==> config.mk <==
export PLATFORM = asap7
export DESIGN_NAME = morph_sequencer
export DESIGN_NICKNAME = d
export VERILOG_FILES = /design/src/rtl/morph_sequencer.sv
export SDC_FILE = /design/constraint.sdc
export NUM_CORES = 1
export LEC_CHECK = 0
export BUFFER_PORTS_ARGS = -buffer_cell BUFx2_ASAP7_75t_R
export CAP_MARGIN = 40
export CORE_MARGIN = 1
export CORE_UTILIZATION = 50
export CORNER = BC
export CTS_CLUSTER_DIAMETER = 40
export CTS_CLUSTER_SIZE = 20
export DETAILED_ROUTE_END_ITERATION = 12
export PLACE_DENSITY_LB_ADDON = 0.25
export SLEW_MARGIN = 20
export SYNTH_ARGS = -nofsm -noshare
export SYNTH_HDL_FRONTEND = slang
export SYNTH_SLANG_ARGS = --single-unit
==> constraint.sdc <==
# times in ps, capacitances in fF
create_clock -name clock -period 250 [get_ports clock]
set_input_delay 37.5 -clock clock [delete_from_list [all_inputs] [get_ports clock]]
set_output_delay 37.5 -clock clock [all_outputs]
set_load 0.5 [all_outputs]
==> src/rtl/morph_sequencer.sv <==
// rtl/morph_sequencer.sv - frame sequencer for the 1-bit morphological window processor
module morph_sequencer #(
    parameter int AW        = 15,
    parameter int NPIX      = 32768,
    parameter int FLUSH_CYC = 514,
    parameter int RD_LAT    = 2
) (
    input  logic          clock,
    input  logic          reset,
    input  logic          start,
    input  logic [1:0]    op,
    output logic          busy,
    output logic          done,
    output logic          pass_idx,
    output logic          mem_rd,
    output logic          mem_we,
    output logic [AW:0]   mem_addr,
    output logic          mem_wdata,
    input  logic          mem_rdata,
    output logic          proc_which,
    output logic          proc_income,
    output logic [AW-1:0] proc_addr,
    input  logic          proc_outcome
);

    // Counters carry one extra bit so a full 2**AW frame ends without wrapping.
    localparam int CW = AW + 1;
    localparam logic [CW-1:0] NPIX_C     = CW'(NPIX);
    localparam logic [CW-1:0] FEED_LAST  = CW'(NPIX);
    localparam logic [CW-1:0] FLUSH_LAST = CW'(FLUSH_CYC - 1);
    localparam logic [CW-1:0] DRAIN_LAST = CW'(NPIX + RD_LAT - 1);
    localparam logic [CW-1:0] LAT_C      = CW'(RD_LAT);
    localparam logic [AW-1:0] FLUSH_BASE = AW'(NPIX);

    typedef enum logic [2:0] {
        S_IDLE,
        S_FEED,
        S_FLUSH,
        S_DRAIN,
        S_NEXT,
        S_DONE
    } state_t;

    state_t        state_q, state_d;
    logic [CW-1:0] cnt_q, cnt_d;
    logic [1:0]    op_q, op_d;
    logic          pass_q, pass_d;

    // State, phase counter, latched op and pass index.
    always_ff @(posedge clock or posedge reset) begin
        if (reset) begin
            state_q <= S_IDLE;
            cnt_q   <= '0;
            op_q    <= 2'b00;
            pass_q  <= 1'b0;
        end else begin
            state_q <= state_d;
            cnt_q   <= cnt_d;
            op_q    <= op_d;
            pass_q  <= pass_d;
        end
    end

    // Pass 0 reads bank 0; the second pass of open/close reads back what pass 0 wrote.
    assign pass_idx   = pass_q;
    assign proc_which = pass_q ? ~op_q[0] : op_q[0];

    // Next-state logic and all per-phase strobes, addresses and data steering.
    always_comb begin
        state_d     = state_q;
        cnt_d       = cnt_q;
        op_d        = op_q;
        pass_d      = pass_q;
        busy        = 1'b0;
        done        = 1'b0;
        mem_rd      = 1'b0;
        mem_we      = 1'b0;
        mem_addr    = '0;
        mem_wdata   = 1'b0;
        proc_income = 1'b0;
        proc_addr   = '0;
        case (state_q)
            S_IDLE: begin
                if (start) begin
                    op_d    = op;
                    pass_d  = 1'b0;
                    cnt_d   = '0;
                    state_d = S_FEED;
                end
            end
            S_FEED: begin
                busy = 1'b1;
                if (cnt_q < NPIX_C) begin
                    mem_rd   = 1'b1;
                    mem_addr = {pass_q, cnt_q[AW-1:0]};
                end
                // RAM data lags the read by one cycle, so pixel i lands on cycle i+1.
                if (cnt_q != '0) begin
                    proc_income = mem_rdata;
                    proc_addr   = cnt_q[AW-1:0] - AW'(1);
                end
                if (cnt_q == FEED_LAST) begin
                    cnt_d   = '0;
                    state_d = S_FLUSH;
                end else begin
                    cnt_d = cnt_q + CW'(1);
                end
            end
            S_FLUSH: begin
                busy      = 1'b1;
                proc_addr = FLUSH_BASE + cnt_q[AW-1:0];
                if (cnt_q == FLUSH_LAST) begin
                    cnt_d   = '0;
                    state_d = S_DRAIN;
                end else begin
                    cnt_d = cnt_q + CW'(1);
                end
            end
            S_DRAIN: begin
                busy = 1'b1;
                if (cnt_q < NPIX_C) begin
                    proc_addr = cnt_q[AW-1:0];
                end
                // Write back each result once the processor read latency has elapsed.
                if (cnt_q >= LAT_C) begin
                    mem_we    = 1'b1;
                    mem_addr  = {~pass_q, cnt_q[AW-1:0] - AW'(RD_LAT)};
                    mem_wdata = proc_outcome;
                end
                if (cnt_q == DRAIN_LAST) begin
                    cnt_d   = '0;
                    state_d = (op_q[1] && !pass_q) ? S_NEXT : S_DONE;
                end else begin
                    cnt_d = cnt_q + CW'(1);
                end
            end
            S_NEXT: begin
                busy    = 1'b1;
                pass_d  = 1'b1;
                cnt_d   = '0;
                state_d = S_FEED;
            end
            S_DONE: begin
                done    = 1'b1;
                pass_d  = 1'b0;
                state_d = S_IDLE;
            end
            default: begin
                state_d = S_IDLE;
            end
        endcase
    end

endmodule

==> asap7_excerpts/config.mk <==
# Some lines of asap7/config.mk
# A value set with ?= is a default, which the design's own settings replace.
export DONT_USE_CELLS          = *x1p*_ASAP7* *xp*_ASAP7*
export DONT_USE_CELLS          += SDF* ICG*
export MIN_ROUTING_LAYER       ?= M2
export MIN_CLK_ROUTING_LAYER   ?= M4
export MAX_ROUTING_LAYER       ?= M7
==> asap7_excerpts/tech.lef <==
# Some lines of asap7/lef/asap7_tech_1x_201209.lef
LAYER M1
  TYPE ROUTING ;
  DIRECTION VERTICAL ;
  PITCH 0.036 ;
  WIDTH 0.018 ;
END M1
LAYER M2
  TYPE ROUTING ;
  DIRECTION HORIZONTAL ;
  WIDTH 0.018 ;
  PITCH 0.045 0.036 ;
END M2
LAYER M3
  TYPE ROUTING ;
  DIRECTION VERTICAL ;
  PITCH 0.036 ;
  WIDTH 0.018 ;
END M3
LAYER M4
  TYPE ROUTING ;
  DIRECTION HORIZONTAL ;
  PITCH 0.048 ;
  WIDTH 0.024 ;
END M4
LAYER M5
  TYPE ROUTING ;
  DIRECTION VERTICAL ;
  PITCH 0.048 ;
  WIDTH 0.024 ;
END M5
LAYER M6
  TYPE ROUTING ;
  DIRECTION HORIZONTAL ;
  PITCH 0.064 ;
  WIDTH 0.032 ;
END M6
LAYER M7
  TYPE ROUTING ;
  DIRECTION VERTICAL ;
  PITCH 0.064 ;
  WIDTH 0.032 ;
  TYPE ROUTING ;
  DIRECTION VERTICAL ;
END M7
# Some lines of asap7/lef/asap7sc7p5t_28_R_1x_220121a.lef
SITE asap7sc7p5t
  CLASS CORE ;
  SIZE 0.054 BY 0.270 ;
END asap7sc7p5t
==> asap7_excerpts/setRC.tcl <==
# Some lines of asap7/setRC.tcl
# kohm/um and fF/um, for estimates until the routed wires are extracted.
set_layer_rc -layer M2 -resistance 4.62311E-02 -capacitance 1.84542E-01
set_layer_rc -layer M3 -resistance 3.63251E-02 -capacitance 1.53955E-01
set_layer_rc -layer M4 -resistance 2.03083E-02 -capacitance 1.89434E-01
set_layer_rc -layer M5 -resistance 1.93005E-02 -capacitance 1.71593E-01
set_layer_rc -layer M6 -resistance 1.18619E-02 -capacitance 1.76146E-01
set_layer_rc -layer M7 -resistance 1.25311E-02 -capacitance 1.47030E-01
set_wire_rc -signal -resistance 3.23151E-02 -capacitance 1.73323E-01
set_wire_rc -clock -resistance 5.13971E-02 -capacitance 1.44549E-01
==> asap7_excerpts/cells.lib <==
/* Excerpt of the cell library that the flow read, with its values unchanged. Cells: for some kinds
   of gate, the type with the most total area after synthesis (run 1). Some cells of the worst setup
   path after synthesis (run 1) are included. Some of that path's arcs have their delay table, with
   only the index points near the path's slews and loads. Where several tables fit an arc's edges,
   the slowest sets its delay; tables that set no delay on this path are left out. Units and nominal
   conditions, the same in each file, are given once. Other cells, attributes and tables are
   omitted. */
/* asap7/lib/NLDM/asap7sc7p5t_AO_RVT_FF_nldm_211120.lib.gz */
library (asap7sc7p5t_AO_RVT_FF_nldm_211120) {
  delay_model : table_lookup;
  capacitive_load_unit (1,ff);
  leakage_power_unit : "1pW";
  time_unit : "1ps";
  voltage_unit : "1V";
  nom_temperature : 0;
  nom_voltage : 0.77;
  operating_conditions (PVT_0P77V_0C) {
    process : 1;
    temperature : 0;
    voltage : 0.77;
  }
  lu_table_template (delay_template_7x7_x1) {
    variable_1 : input_net_transition;
    variable_2 : total_output_net_capacitance;
  }
  cell (AO21x1_ASAP7_75t_R) {
    area : 0.08748;
    leakage_power () {
      value : 82.0151;
    }
    pin (Y) {
      direction : output;
      function : "(A1 * A2) + (B)";
      max_capacitance : 46.08;
    }
    pin (A1) {
      direction : input;
      capacitance : 0.620008;
      rise_capacitance : 0.620008;
      fall_capacitance : 0.611597;
    }
    pin (A2) {
      direction : input;
      capacitance : 0.634173;
      rise_capacitance : 0.634173;
      fall_capacitance : 0.634001;
    }
    pin (B) {
      direction : input;
      capacitance : 0.634463;
      rise_capacitance : 0.626818;
      fall_capacitance : 0.634463;
    }
  }
  cell (AO32x1_ASAP7_75t_R) {
    area : 0.11664;
    pin (Y) {
      direction : output;
      function : "(A1 * A2 * A3) + (B1 * B2)";
      max_capacitance : 46.08;
      timing () {
        related_pin : "A3";
        timing_sense : positive_unate;
        timing_type : combinational;
        when : "(A1 * A2 * B1 * !B2)";
        cell_fall (delay_template_7x7_x1) {
          index_1 ("5, 10, 20");
          index_2 ("0.72, 1.44");
          values ( \
            "21.8081, 24.2785", \
            "22.9858, 25.4616", \
            "25.3954, 27.8719" \
          );
        }
      }
    }
    pin (A1) {
      direction : input;
      capacitance : 0.555933;
      rise_capacitance : 0.551033;
      fall_capacitance : 0.555933;
    }
    pin (A2) {
      direction : input;
      capacitance : 0.469737;
      rise_capacitance : 0.469737;
      fall_capacitance : 0.466388;
    }
    pin (A3) {
      direction : input;
      capacitance : 0.517448;
      rise_capacitance : 0.517448;
      fall_capacitance : 0.513832;
    }
    pin (B1) {
      direction : input;
      capacitance : 0.485909;
      rise_capacitance : 0.485159;
      fall_capacitance : 0.485909;
    }
    pin (B2) {
      direction : input;
      capacitance : 0.443089;
      rise_capacitance : 0.443089;
      fall_capacitance : 0.437955;
    }
  }
}
/* asap7/lib/NLDM/asap7sc7p5t_INVBUF_RVT_FF_nldm_220122.lib.gz */
library (asap7sc7p5t_INVBUF_RVT_FF_nldm_211120) {
  lu_table_template (delay_template_7x7_x1) {
    variable_1 : input_net_transition;
    variable_2 : total_output_net_capacitance;
  }
  cell (BUFx12f_ASAP7_75t_R) {
    area : 0.26244;
    pin (Y) {
      direction : output;
      function : "A";
      max_capacitance : 368.64;
      timing () {
        related_pin : "A";
        timing_sense : positive_unate;
        timing_type : combinational;
        cell_fall (delay_template_7x7_x1) {
          index_1 ("5, 10");
          index_2 ("5.76, 11.52, 23.04");
          values ( \
            "12.252, 13.9989, 16.9135", \
            "13.8548, 15.603, 18.5397" \
          );
        }
      }
    }
    pin (A) {
      direction : input;
      capacitance : 2.60175;
      rise_capacitance : 2.60175;
      fall_capacitance : 2.59691;
    }
  }
  cell (INVx8_ASAP7_75t_R) {
    area : 0.1458;
    pin (Y) {
      direction : output;
      function : "!A";
      max_capacitance : 368.64;
      timing () {
        related_pin : "A";
        timing_sense : negative_unate;
        timing_type : combinational;
        cell_fall (delay_template_7x7_x1) {
          index_1 ("10, 20, 40");
          index_2 ("5.76, 11.52, 23.04");
          values ( \
            "6.00234, 8.15963, 11.6302", \
            "7.46872, 10.2705, 14.617", \
            "9.21473, 13.0636, 18.8687" \
          );
        }
      }
    }
    pin (A) {
      direction : input;
      capacitance : 5.12139;
      rise_capacitance : 5.12139;
      fall_capacitance : 5.11801;
    }
  }
}
/* asap7/lib/NLDM/asap7sc7p5t_SIMPLE_RVT_FF_nldm_211120.lib.gz */
library (asap7sc7p5t_SIMPLE_RVT_FF_nldm_250407) {
  cell (AND3x1_ASAP7_75t_R) {
    area : 0.08748;
    cell_leakage_power : 64.4823;
    leakage_power () {
      value : 64.4823;
    }
    pin (Y) {
      direction : output;
      function : "(A * B * C)";
      max_capacitance : 46.08;
    }
    pin (A) {
      direction : input;
      capacitance : 0.653322;
      rise_capacitance : 0.652422;
      fall_capacitance : 0.653322;
    }
    pin (B) {
      direction : input;
      capacitance : 0.612447;
      rise_capacitance : 0.612447;
      fall_capacitance : 0.601276;
    }
    pin (C) {
      direction : input;
      capacitance : 0.645417;
      rise_capacitance : 0.645417;
      fall_capacitance : 0.633478;
    }
  }
}
/* asap7/lib/NLDM/asap7sc7p5t_SEQ_RVT_FF_nldm_220123.lib */
library (asap7sc7p5t_SEQ_RVT_FF_nldm_220123) {
  lu_table_template (delay_template_7x7) {
    variable_1 : input_net_transition;
    variable_2 : total_output_net_capacitance;
  }
  cell (DFFASRHQNx1_ASAP7_75t_R) {
    area : 0.37908;
    leakage_power () {
      value : 190.671;
    }
    pin (QN) {
      direction : output;
      function : "IQN";
      max_capacitance : 46.08;
      timing () {
        related_pin : "CLK";
        timing_sense : non_unate;
        timing_type : rising_edge;
        cell_rise (delay_template_7x7) {
          index_1 ("5, 10");
          index_2 ("0.72, 1.44, 2.88");
          values ( \
            "36.9439, 40.4758, 46.3054", \
            "38.459, 42.001, 47.8334" \
          );
        }
      }
    }
    pin (CLK) {
      direction : input;
      capacitance : 0.503152;
      rise_capacitance : 0.503152;
      fall_capacitance : 0.502958;
    }
    pin (D) {
      direction : input;
      capacitance : 0.623429;
      rise_capacitance : 0.623429;
      fall_capacitance : 0.620511;
    }
    pin (RESETN) {
      direction : input;
      capacitance : 0.802909;
      rise_capacitance : 0.802909;
      fall_capacitance : 0.800303;
    }
    pin (SETN) {
      direction : input;
      capacitance : 1.16446;
      rise_capacitance : 1.16211;
      fall_capacitance : 1.16446;
    }
    ff (IQN,IQNN) {
      clear : "!SETN";
      clocked_on : "CLK";
      next_state : "!D";
      preset : "!RESETN";
    }
  }
}
### Word-level counts from Yosys, hierarchy flattened

Cells that the tools add are included.

* register bits after elaboration: 22
* input port bits: 7

* reduce and logical (&&, ||, !) cells: 11
* $add $sub $neg: 3
* muxes and demuxes: 30
* equality and inequality tests: 12
* bitwise gates (word level): 2
* $lt $le $gt $ge: 2

Operators with widths (count)
* $mux W16: 6
* $pmux W16 S5: 1
* $pmux W15 S3: 1
* $eq A16 B16 Y1 const B: 2
* $pmux W16 S2: 1
* $mux W15: 2
* $add A16 B1 Y16 const B: 1
* $eq A16 B10 Y1 const B: 1
* $ge A16 B2 Y1 const B: 1
* $lt A16 B16 Y1 const B: 1
* $reduce_bool A16 Y1: 1
* $pmux W3 S5: 1
* $sub A15 B1 Y15 const B: 1
* $sub A15 B2 Y15 const B: 1
* $mux W1: 13
* $mux W3: 4
* $ne A2 B2 Y1 const B: 4
* $eq A3 B2 Y1 const B: 2
* $eq A3 B3 Y1 const B: 2
* $reduce_and A2 Y1: 3
* $reduce_bool A5 Y1: 1
* $reduce_and A4 Y1: 1
* $reduce_or A4 Y1: 1
* $eq A3 B1 Y1 const B: 1
* other kinds (6): 7

### Logic depth before layout (Yosys ltp)

Gate-level depths: netlist (run 1).

* depth in word-level cells: 5
* gate-level depth with buffers: 8
* gate-level depth less buffers: 6

### Worst setup path before layout (run 1)

No wires, ideal clock.

* path type: reg2out
* start point: register cnt_q[5]
* end point: output mem_addr[11]
* stages on the path, launching flop included: 9
* slack: 18.6 ps
* arrival time: 193.9 ps
* cell sequence: DFFASRHQNx1 -> BUFx6f -> AND4x2 -> AND4x2 -> OR2x2 -> BUFx12f -> INVx8 -> BUFx12f -> AO32x1

* word-level cells in the longest chain between the ends: 3
* elaborated cells on any way between the ends: 6

RTL lines
* start: declaration: line 45 `logic [CW-1:0] cnt_q, cnt_d;`
* start signal: assignment: line 58 `cnt_q <= cnt_d;`
* $sub A15 B2 Y15, or another cell as far along: line 127 `mem_addr = {~pass_q, cnt_q[AW-1:0] - AW'(RD_LAT)};`
* $mux W16, on equally long branches: line 125, 93
* $pmux W16 S2 *: line 82 `case (state_q)`
* end: declaration: line 17 `output logic [AW:0] mem_addr,`

Mark *: on every way between the ends. The rest lies on a longest branch, timed or not.

### Worst setup path after layout (run 1)

* start point: register cnt_q[4]
* end point: output mem_addr[8]

The elaborated chain is that of the path after synthesis.

### The excerpt's cells in the synthesized netlist (run 1)

Instances and area
* DFFASRHQNx1: count 22, area 8.340 µm²
* AO21x1: count 35, area 3.062 µm²
* AND3x1: count 23, area 2.012 µm²
* AO32x1: count 5, area 0.583 µm²
* BUFx12f: count 2, area 0.525 µm²
* INVx8: count 1, area 0.146 µm²
* other types (31): count 182, area 18.269 µm²
* all cells: count 270, area 32.936 µm²

### Worst setup path after synthesis (run 1), arc by arc

No wires, ideal clock.

* path type: reg2out
* launch clock arrival: 0.0 ps

Arcs
* DFFASRHQNx1: arc CLK->QN, edge in and out rise->rise, input slew 0.0 ps, fanout 1, load capacitance 1.33 fF, cell delay 38.4 ps, output arrival 38.4 ps
* BUFx6f: arc A->Y, edge in and out rise->rise, input slew 17.7 ps, fanout 9, load capacitance 6.51 fF, cell delay 16.8 ps, output arrival 55.2 ps
* AND4x2: arc B->Y, edge in and out rise->rise, input slew 10.1 ps, fanout 7, load capacitance 4.69 fF, cell delay 32.7 ps, output arrival 87.9 ps
* AND4x2: arc C->Y, edge in and out rise->rise, input slew 22.2 ps, fanout 3, load capacitance 2.30 fF, cell delay 30.4 ps, output arrival 118.3 ps
* OR2x2: arc B->Y, edge in and out rise->rise, input slew 14.7 ps, fanout 1, load capacitance 2.60 fF, cell delay 18.2 ps, output arrival 136.6 ps
* BUFx12f: arc A->Y, edge in and out rise->rise, input slew 11.2 ps, fanout 8, load capacitance 12.41 fF, cell delay 15.7 ps, output arrival 152.3 ps
* INVx8: arc A->Y, edge in and out rise->fall, input slew 11.0 ps, fanout 10, load capacitance 8.12 fF, cell delay 7.1 ps, output arrival 159.3 ps
* BUFx12f: arc A->Y, edge in and out fall->fall, input slew 8.3 ps, fanout 10, load capacitance 5.53 fF, cell delay 13.3 ps, output arrival 172.6 ps
* AO32x1: arc A3->Y, edge in and out fall->fall, input slew 6.4 ps, fanout 1, load capacitance 0.50 fF, cell delay 21.4 ps, output arrival 193.9 ps

* arrival time: 193.9 ps
* data required time: 212.5 ps
* slack: 18.6 ps

==> results of run 1 <==
[per-layer routing]
layer	global-route usage (%)	up-vias	wire length (um)
M7	0	-	0
M6	0	0	0
M5	2.96	0	34
M4	2.60	40	136
M3	19.8	265	427
M2	24.4	1663	281
M1	-	1177	-
[state kept, by name (all words and copies together) (netlist names)]
register / count
cnt_q: 16
op_q: 2
pass_idx: 1
state_q: 3
[cell families (layout without fill, tap and decap cells)]
family                    after synthesis  in the layout  share of synthesized area (%)
xor gates and xnor gates               13             13                           6.33
AOI/OAI and AO/OA                      91             91                           29.6
and+or+nand+nor                        97             97                           28.3
other                                   1             22                          0.133
buffers and inverters                  46            142                           10.3
DFF                                    22             22                           25.3
[cell type report]
cell class,instances,area (um2)
Multi-Input combinational cell,201,22.3
Fill cell,322,17.3
Timing Repair Buffer,114,10.8
Sequential cell,22,8.34
Tap cell,58,1.69
Inverter,24,1.20
Tie cell,22,0.962
Clock buffer,4,0.394
[worst max-delay path, cell delays in order (launching register included)]
cell	delay [ps]
DFFASRHQNx1	49
AND4x2	31
AND4x2	31
OR2x6	21
INVx8	8
AO21x1	15
AO32x1	22
BUFx3	13
[worst max path at each step]
stage                   from      endpoint  slack [ps]
finish              cnt_q[4]   mem_addr[8]         -13
CTS                 cnt_q[4]   mem_addr[8]         -11
floorplan           cnt_q[5]  mem_addr[11]          19
detailed placement  cnt_q[4]  mem_addr[14]          20
global route        cnt_q[1]   mem_addr[7]         -17
global placement    cnt_q[4]  mem_addr[14]          19
[power by group through the flow]
| stage | Clock [W] | Combinational [W] | Sequential, W |
|---|---|---|---|
| 2_1_floorplan | 0 | 0.000854 | 0.000151 |
| 3_3_place_gp | 0 | 0.00102 | 0.000161 |
| 3_5_place_dp | 0 | 0.00102 | 0.000162 |
| 4_1_cts | 0.0000756 | 0.00118 | 0.000159 |
| 5_1_grt | 0.0000789 | 0.00134 | 0.000161 |
| 6_report | 0.0000751 | 0.00130 | 0.000159 |
[cells in the mapped netlist]
| cell type | instances | area, um2 |
|---|---|---|
| INVx4 | 1 | 0.0875 |
| BUFx6f | 1 | 0.146 |
| NOR2x1 | 5 | 0.437 |
| BUFx3 | 6 | 0.525 |
| BUFx12f | 2 | 0.525 |
| OR3x1 | 8 | 0.700 |
| AND4x1 | 5 | 0.510 |
| OR3x2 | 1 | 0.102 |
| NAND3x2 | 1 | 0.292 |
| OAI21x1 | 13 | 1.52 |
| OAI22x1 | 3 | 0.437 |
| XNOR2x2 | 11 | 1.76 |
| BUFx2 | 12 | 0.875 |
| AO32x1 | 5 | 0.583 |
| AND3x1 | 23 | 2.01 |
| NAND2x1 | 12 | 1.05 |
| AO21x1 | 35 | 3.06 |
| OR3x4 | 1 | 0.131 |
| OR5x1 | 4 | 0.467 |
| OA211x2 | 2 | 0.233 |
| INVx1 | 22 | 0.962 |
| OR2x2 | 5 | 0.437 |
| OR4x1 | 4 | 0.408 |
| OA21x2 | 15 | 1.53 |
| AOI211x1 | 1 | 0.175 |
| AO22x1 | 8 | 1.05 |
| DFFASRHQNx1 | 22 | 8.34 |
| AND2x2 | 18 | 1.57 |
| XOR2x2 | 2 | 0.321 |
| NAND3x1 | 1 | 0.160 |
| AND5x1 | 5 | 0.583 |
| AO211x2 | 1 | 0.233 |
| AND4x2 | 4 | 0.467 |
| BUFx4f | 1 | 0.117 |
| AOI21x1 | 8 | 0.933 |
| INVx8 | 1 | 0.146 |
| TIEHIx1 | 1 | 0.0437 |
[through the flow]
stage               setup TNS (ps)  util [%]  hold slack, ps
finish                        -212      72.6            11.8
global route                  -379      72.6            10.1
CTS                           -167      70.1            11.9
detailed placement               0      62.0            50.7
global placement                 0      62.0            50.8
floorplan                        0         -            42.4
[timing repair]
action	4_1_cts	5_1_grt
setup buffers	32	9
pin swaps	21	12
gates resized for setup	44	18
gates cloned	0	0
setup endpoints to repair	31	33
==> results.py, run 1 <==
metrics = {
    "clock_network": {
        "cts_made_buffers": 3,
        "clkTransAtPathRegs_ps": 30,
        "clk_latency_ps": 36,
        "root_buffer": "BUFx2",
        "cts_tree": "built",
        "hold_buffers": 0,
        "cts_sinks": 22,
        "cts_buffer_depth": 2,
        "h-tree-depth": 1,
    },
    "pwr": {
        "intPower_w": 0.000878,
        "total_switching_power_w": 0.000655,
        "power.total_w": 0.00153,
        "swShare_pct": 42.7,
        "pwr-share-seq_pct": 10.4,
        "p_leak_nw": 33.6,
        "ir_worst_vdd_mv": 7.49,
        "pwr_density_cell_nw_per_um2": 33600,
        "p_comb_share_pct": 84.7,
        "clockPowerShare_pct": 4.9,
    },
    "hold_path": {
        "holdPathStages": 2,
        "min_path_type": "in -> reg",
        "min_to": "op_q[1]",
        "min_from": "op[1]",
    },
    "synthesis": {
        "synthCells": 270,
        "syn-cell-area_um2": 32.9,
        "synth_seq_area_share_pct": 25.3,
        "synth-warning-count": 1,
        "synth_area_per_cell_um2": 0.122,
        "postSynthRegisterBits": 22,
        "synth_cell_type_count": 37,
    },
    "final_layout": {
        "areaGrowthSynthToFinish_pct": 38.8,
        "final_common_cell": "BUFx3",
        "drive_gt1_share_pct": 49.9,
        "final_cells": 445,
        "nets": 395,
        "layout_common_cells": "BUFx3, AO21x1, BUFx2",
        "num_antenna_cells": 0,
        "stdcell_area_um2": 45.7,
    },
    "sta": {
        "max_slew_margin_pct": 56.3,
        "rsz0062_at_grt": "true",
        "fin_crit_ps": 263,
        "period_share_pct": 105,
        "maxSlewViolCount": 0,
        "fmax_mhz": 3810,
        "skew_ps": 4.81,
        "setup_ws_ps": -12.7,
        "setup_viol": 29,
        "tightest_slew_ps": 140,
        "hold_viol": 0,
    },
    "setup_path": {
        "crit_type": "reg -> out",
        "crit_path_start_kind": "flip-flop",
        "arrival_ps": 225,
        "r2r_cells": 7,
        "r2r_start": "cnt_q[3]",
        "cp-end-kind": "primary output",
        "r2r-end": "cnt_q[13]",
        "path_max_fanout": 15,
        "cp_data_required_time_ps": 213,
        "r2r_setup_slack_ps": 12,
    },
    "floorplan": {
        "io-pin-count": 46,
        "rows": 29,
        "die_w_um": 10.1,
        "core_area_um2": 63.0,
        "dieArea_um2": 102,
        "die_y_um": 10.1,
        "start_util_pct": 52.3,
    },
    "run": {
        "drv_cap": 0,
    },
    "global_route": {
        "grt_max_degree": 23,
        "grt_pass1_vias": 2810,
        "grt_pass1_wl_mm": 1.34,
        "track_usage_pct": 10.2,
        "grt_overflow_total": 0,
    },
    "detailed_routing": {
        "vias": 3145,
        "first_pass_iters": 3,
        "route.detailed.drc": 0,
        "via_per_inst": 7.07,
        "wl_per_cell_um": 1.98,
        "ant_nets": 0,
        "dr.first_iter.drc_count": 77,
        "wirelength_um": 879,
    },
    "place": {
        "io_buffer_count": 45,
        "dp_cells": 400,
        "place.gp.congestion": 0.589,
        "post_dp_cell_area_um2": 39.1,
        "dp_slack_ps": 19.7,
        "dp_hpwl_um": 595,
    },
    "run_status": {
        "status": "finished with violations",
        "violations": "setup timing",
    },
}
No activity file was read; power rests on OpenSTA's default activity.
==> run 2, diff against run 1 <==
PLACE_DENSITY = 0.74   (was default)
PLACE_DENSITY_LB_ADDON = default   (was 0.25)
==> results.py, run 2 (same netlist as run 1, synthesis figures left out) <==
metrics = {
    "detailed_routing": {
        "wl_m4_um": 116,
        "wl_per_cell_um": 2.00,
        "ant_nets": 0,
        "dr.first_iter.drc_count": 47,
        "route.m3.wl_um": 429,
        "wirelength_m2_um": 289,
        "via_per_inst": 7.25,
        "route.detailed.drc": 0,
        "wirelength_um": 860,
        "vias": 3116,
        "first_pass_iters": 3,
    },
    "global_route": {
        "track_usage_pct": 10.2,
        "grt_overflow_total": 0,
        "grt_pass1_wl_mm": 1.34,
        "grt_max_degree": 23,
        "grt_pass1_vias": 2759,
    },
    "pwr": {
        "swShare_pct": 44.4,
        "clockPowerShare_pct": 4.3,
        "p_comb_share_pct": 84.7,
        "power.total_w": 0.00145,
        "pwr-share-seq_pct": 11.0,
        "p_leak_nw": 30.4,
        "ir_worst_vdd_mv": 7.26,
        "total_switching_power_w": 0.000645,
        "intPower_w": 0.000808,
        "pwr_density_cell_nw_per_um2": 33400,
    },
    "sta": {
        "holdWs_ps": 12.3,
        "setup_ws_ps": -18.4,
        "max_slew_margin_pct": 55.2,
        "rsz0062_at_grt": "true",
        "hold_viol": 0,
        "setup_viol": 33,
        "tightest_slew_ps": 143,
        "period_share_pct": 107,
        "skew_ps": 3.73,
        "maxSlewViolCount": 0,
        "fin_crit_ps": 268,
        "fmax_mhz": 3730,
    },
    "final_layout": {
        "areaGrowthSynthToFinish_pct": 32.2,
        "stdcell_area_um2": 43.6,
        "largest_reg_flops": 16,
        "area.sequential_um2": 8.34,
        "num_antenna_cells": 0,
        "nFillCells": 350,
        "reg_top3": "cnt_q: 16 flops, state_q: 3 flops, op_q: 2 flops",
        "final_common_cell": "BUFx3",
        "top_register": "cnt_q",
        "multiInputGateArea_um2": 21.9,
        "drive_gt1_share_pct": 46.8,
        "layout_common_cells": "BUFx3, AO21x1, BUFx2",
        "nets": 380,
    },
    "floorplan": {
        "die_y_um": 10.1,
        "core_area_um2": 63.0,
        "io-pin-count": 46,
        "rows": 29,
        "die_w_um": 10.1,
        "start_util_pct": 52.3,
        "dieArea_um2": 102,
    },
    "setup_path": {
        "crit_type": "reg -> out",
        "crit_path_start_kind": "flip-flop",
        "worstPathCellList": "AND4x2 > AND4x2 > AOI21x1 > BUFx6f > AO21x1 > AO22x1 > BUFx3",
        "cp_common_cell": "AND4x2",
        "cp_data_required_time_ps": 213,
        "path_max_fanout": 5,
        "crit_family": "simple AND/OR/NAND/NOR gates",
        "cpMaxStageDelayCell": "DFFASRHQNx1",
        "crit_buf_inv": 2,
        "slowest_delay_ps": 49,
        "cp-end-kind": "primary output",
        "arrival_ps": 231,
    },
    "clock_network": {
        "clkTransAtPathRegs_ps": 30,
        "cts_made_buffers": 3,
        "root_buffer": "BUFx2",
        "clk_latency_ps": 36,
        "cts_sinks": 22,
        "cts_buffer_depth": 2,
        "cts_tree": "built",
        "h-tree-depth": 1,
        "hold_buffers": 0,
    },
    "place": {
        "place.gp.congestion": 0.599,
        "dp_hpwl_um": 611,
        "post_dp_cell_area_um2": 39.2,
        "io_buffer_count": 45,
    },
    "run_status": {
        "violations": "setup timing",
        "status": "finished with violations",
    },
    "hold_path": {
        "min_path_type": "in -> reg",
    },
    "run": {
        "drv_cap": 0,
    },
}
[run 2: cell count changes in the layout (fill, tap and decap cells not counted), sizes merged]
cell  change
INV       +2
BUF      -17
[run 2: path summary, 6_finish.rpt]
kind,endpoint,slack (ps),cells past startpoint,start
worst min-delay path,op_q[0],12,2,op[0]
worst min register to register,op_q[0],52,2,op_q[0]
max in group asynchronous,cnt_q[13],194,2,reset
worst max register to register,cnt_q[13],11,8,cnt_q[5]
worst max-delay path,proc_addr[7],-18,7,cnt_q[4]
min in group asynchronous,cnt_q[15],31,2,reset
[run 2: power groups by stage]
stage               Sequential, W  Combinational [W]  Clock (W)
finish                   0.000160            0.00123  0.0000620
global route             0.000163            0.00127  0.0000657
CTS                      0.000160            0.00121  0.0000632
detailed placement       0.000163            0.00102          0
global placement         0.000163            0.00102          0
floorplan                0.000151           0.000854          0
[run 2: routing by layer]
| metal | track usage (%) | part of all wire (%) |
|---|---|---|
| M3 | 21.1 | 50 |
| M4 | 1.91 | 13 |
| M6 | 0 | 0 |
| M7 | 0 | 0 |
| M5 | 2.41 | 2.7 |
| M2 | 23.8 | 34 |
[run 2: area by class of cell]
| type | instances | share of cell area [%] |
|---|---|---|
| clock buffers | 3 | 0.502 |
| clock inverters | 1 | 0.167 |
| multi-input cells | 201 | 50.4 |
| repair buffers | 98 | 20.8 |
| flip-flops and latches | 22 | 19.1 |
| repair inverters | 1 | 0.201 |
| inverters | 24 | 2.78 |
| tie cells | 22 | 2.21 |
| well taps | 58 | 3.88 |
[run 2: repair_timing]
action / in CTS / in global routing
setup buffers: 20 / 1
setup endpoints to repair: 32 / 33
resized for setup: 49 / 3
cloned: 4 / 0
endpoints found under the hold margin: 0 / 0
pin swaps: 23 / 8
[run 2: through the flow]
stage          setup WS [ps]  utilization, %  setup TNS (ps)  std cells
2_1_floorplan           18.6               -               0        291
3_3_place_gp            17.1            62.3               0        401
3_5_place_dp            14.5            62.3               0        401
4_1_cts                -16.4            68.8            -309        429
5_1_grt                -22.7            69.1            -516        430
6_report               -18.4            69.1            -359        430
==> run 3, diff against run 2 <==
clock period = 340 ps   (was 250 ps; I/O delays follow)
==> results.py, run 3 (same netlist as run 1, synthesis figures left out) <==
metrics = {
    "run_status": {
        "status": "completed",
    },
    "floorplan": {
        "io-pin-count": 46,
        "core_area_um2": 63.0,
        "die_w_um": 10.1,
        "rows": 29,
        "dieArea_um2": 102,
        "die_y_um": 10.1,
        "start_util_pct": 52.3,
    },
    "final_layout": {
        "area.sequential_um2": 8.34,
        "reg_top3": "cnt_q: 16 flops, state_q: 3 flops, op_q: 2 flops",
        "multiInputGateArea_um2": 21.2,
        "nets": 336,
        "final_common_cell": "BUFx2",
        "layout_common_cells": "BUFx2, AO21x1, AND3x1",
        "top_register": "cnt_q",
        "nFillCells": 380,
        "drive_gt1_share_pct": 37.0,
        "num_antenna_cells": 0,
        "stdcell_area_um2": 37.7,
        "largest_reg_flops": 16,
        "areaGrowthSynthToFinish_pct": 14.6,
    },
    "sta": {
        "fmax_mhz": 3060,
        "setup_ws_ps": 13.1,
        "setup_viol": 0,
        "tightest_slew_ps": 142,
        "maxSlewViolCount": 0,
        "finalSetupTns_ps": 0,
        "hold_viol": 0,
        "max_slew_margin_pct": 55.6,
        "period_share_pct": 96.2,
        "rsz0062_at_grt": "false",
        "fin_crit_ps": 327,
        "skew_ps": 2.53,
    },
    "place": {
        "place.gp.congestion": 0.598,
        "dp_hpwl_um": 564,
        "dp_slack_ps": 57.1,
        "io_buffer_count": 45,
        "post_dp_cell_area_um2": 37.5,
    },
    "global_route": {
        "track_usage_pct": 8.62,
        "grt_overflow_total": 0,
        "grt_max_degree": 23,
        "grt_pass1_wl_mm": 1.15,
        "use_m2_pct": 21.6,
        "globalRoutem4Util_pct": 1.87,
        "use_m3_pct": 16.6,
        "grt_pass1_vias": 2440,
        "busiest_layer": "M2",
    },
    "hold_path": {
        "min_path_type": "in -> reg",
    },
    "clock_network": {
        "hold_buffers": 0,
        "cts_made_buffers": 3,
        "clkTransAtPathRegs_ps": 26,
        "cts_sinks": 22,
        "root_buffer": "BUFx2",
        "h-tree-depth": 1,
        "cts_tree": "built",
        "clk_latency_ps": 34,
        "cts_buffer_depth": 2,
        "cts_setup_buffers": 0,
        "cts_resized": 0,
    },
    "detailed_routing": {
        "ant_nets": 0,
        "via_per_inst": 7.30,
        "vias": 2811,
        "route.m3.wl_um": 340,
        "wl_per_cell_um": 1.89,
        "wirelength_m2_um": 279,
        "wl_m4_um": 90,
        "dr.first_iter.drc_count": 74,
        "first_pass_iters": 4,
        "route.detailed.drc": 0,
        "wirelength_um": 727,
    },
    "setup_path": {
        "path_max_fanout": 19,
        "worstPathCellList": "AND4x2 > AND4x2 > OR2x2 > INVx8 > AO21x1 > AO32x1 > BUFx2",
        "cp_data_required_time_ps": 289,
        "slowest_delay_ps": 66,
        "crit_type": "reg -> out",
        "crit_family": "simple AND/OR/NAND/NOR gates",
        "crit_path_start_kind": "flip-flop",
        "crit_buf_inv": 2,
        "cp_common_cell": "AND4x2",
        "cpMaxStageDelayCell": "DFFASRHQNx1",
        "arrival_ps": 276,
        "cp-end-kind": "primary output",
    },
    "pwr": {
        "total_switching_power_w": 0.000419,
        "p_comb_share_pct": 81.1,
        "p_leak_nw": 22.4,
        "ir_worst_vdd_mv": 4.10,
        "swShare_pct": 47.9,
        "clockPowerShare_pct": 4.6,
        "intPower_w": 0.000456,
        "pwr_density_cell_nw_per_um2": 23200,
        "pwr-share-seq_pct": 14.3,
    },
    "run": {
        "drv_cap": 0,
    },
}
[run 3: final timing paths]
path	startpoint	slack (ps)	endpoint	cells past startpoint
min in group asynchronous	reset	46	cnt_q[14]	2
max in group asynchronous	reset	269	cnt_q[13]	2
max reg2reg	cnt_q[3]	100	cnt_q[6]	6
min	op[1]	28	op_q[1]	2
min reg2reg	op_q[0]	52	op_q[0]	2
max	cnt_q[5]	13	mem_addr[8]	7
[run 3: area by class of cell]
class | count | area share (%)
clock buffer | 3 | 0.580
inverter | 24 | 3.17
tap | 58 | 4.48
multi-input combinational | 201 | 56.1
timing repair buffer | 55 | 11.0
sequential | 22 | 22.1
tie | 22 | 2.55
[run 3: per-layer routing]
| metal | vias up | part of all wire [%] |
|---|---|---|
| M1 | 1058 | - |
| M2 | 1515 | 38 |
| M3 | 216 | 47 |
| M4 | 22 | 12 |
| M5 | 0 | 2.3 |
| M6 | 0 | 0 |
| M7 | - | 0 |
[run 3: power groups by stage]
stage / clock network (W) / registers (W) / logic, W
2_1_floorplan: 0 / 0.000111 / 0.000628
3_3_place_gp: 0 / 0.000127 / 0.000707
3_5_place_dp: 0 / 0.000127 / 0.000710
4_1_cts: 0.0000414 / 0.000125 / 0.000711
5_1_grt: 0.0000437 / 0.000127 / 0.000740
6_report: 0.0000403 / 0.000125 / 0.000710
[run 3: worst register-to-register path, delay by kind of cell, from the launching register on]
| family | cells | stage delay, ps |
|---|---|---|
| flops | 1 | 64 |
| buf+inv | 1 | 27 |
| compound gates | 1 | 27 |
| simple gates | 4 | 111 |
[run 3: metrics by stage]
step	hold WS [ps]	util (%)	power, W	cells
after CTS	27.5	59.9	0.000878	385
after global placement	50.4	59.5	0.000835	382
final	28.0	59.9	0.000876	385
after floorplan	49.3	-	0.000739	291
after detailed placement	50.9	59.5	0.000837	382
after global routing	26.7	59.9	0.000910	385
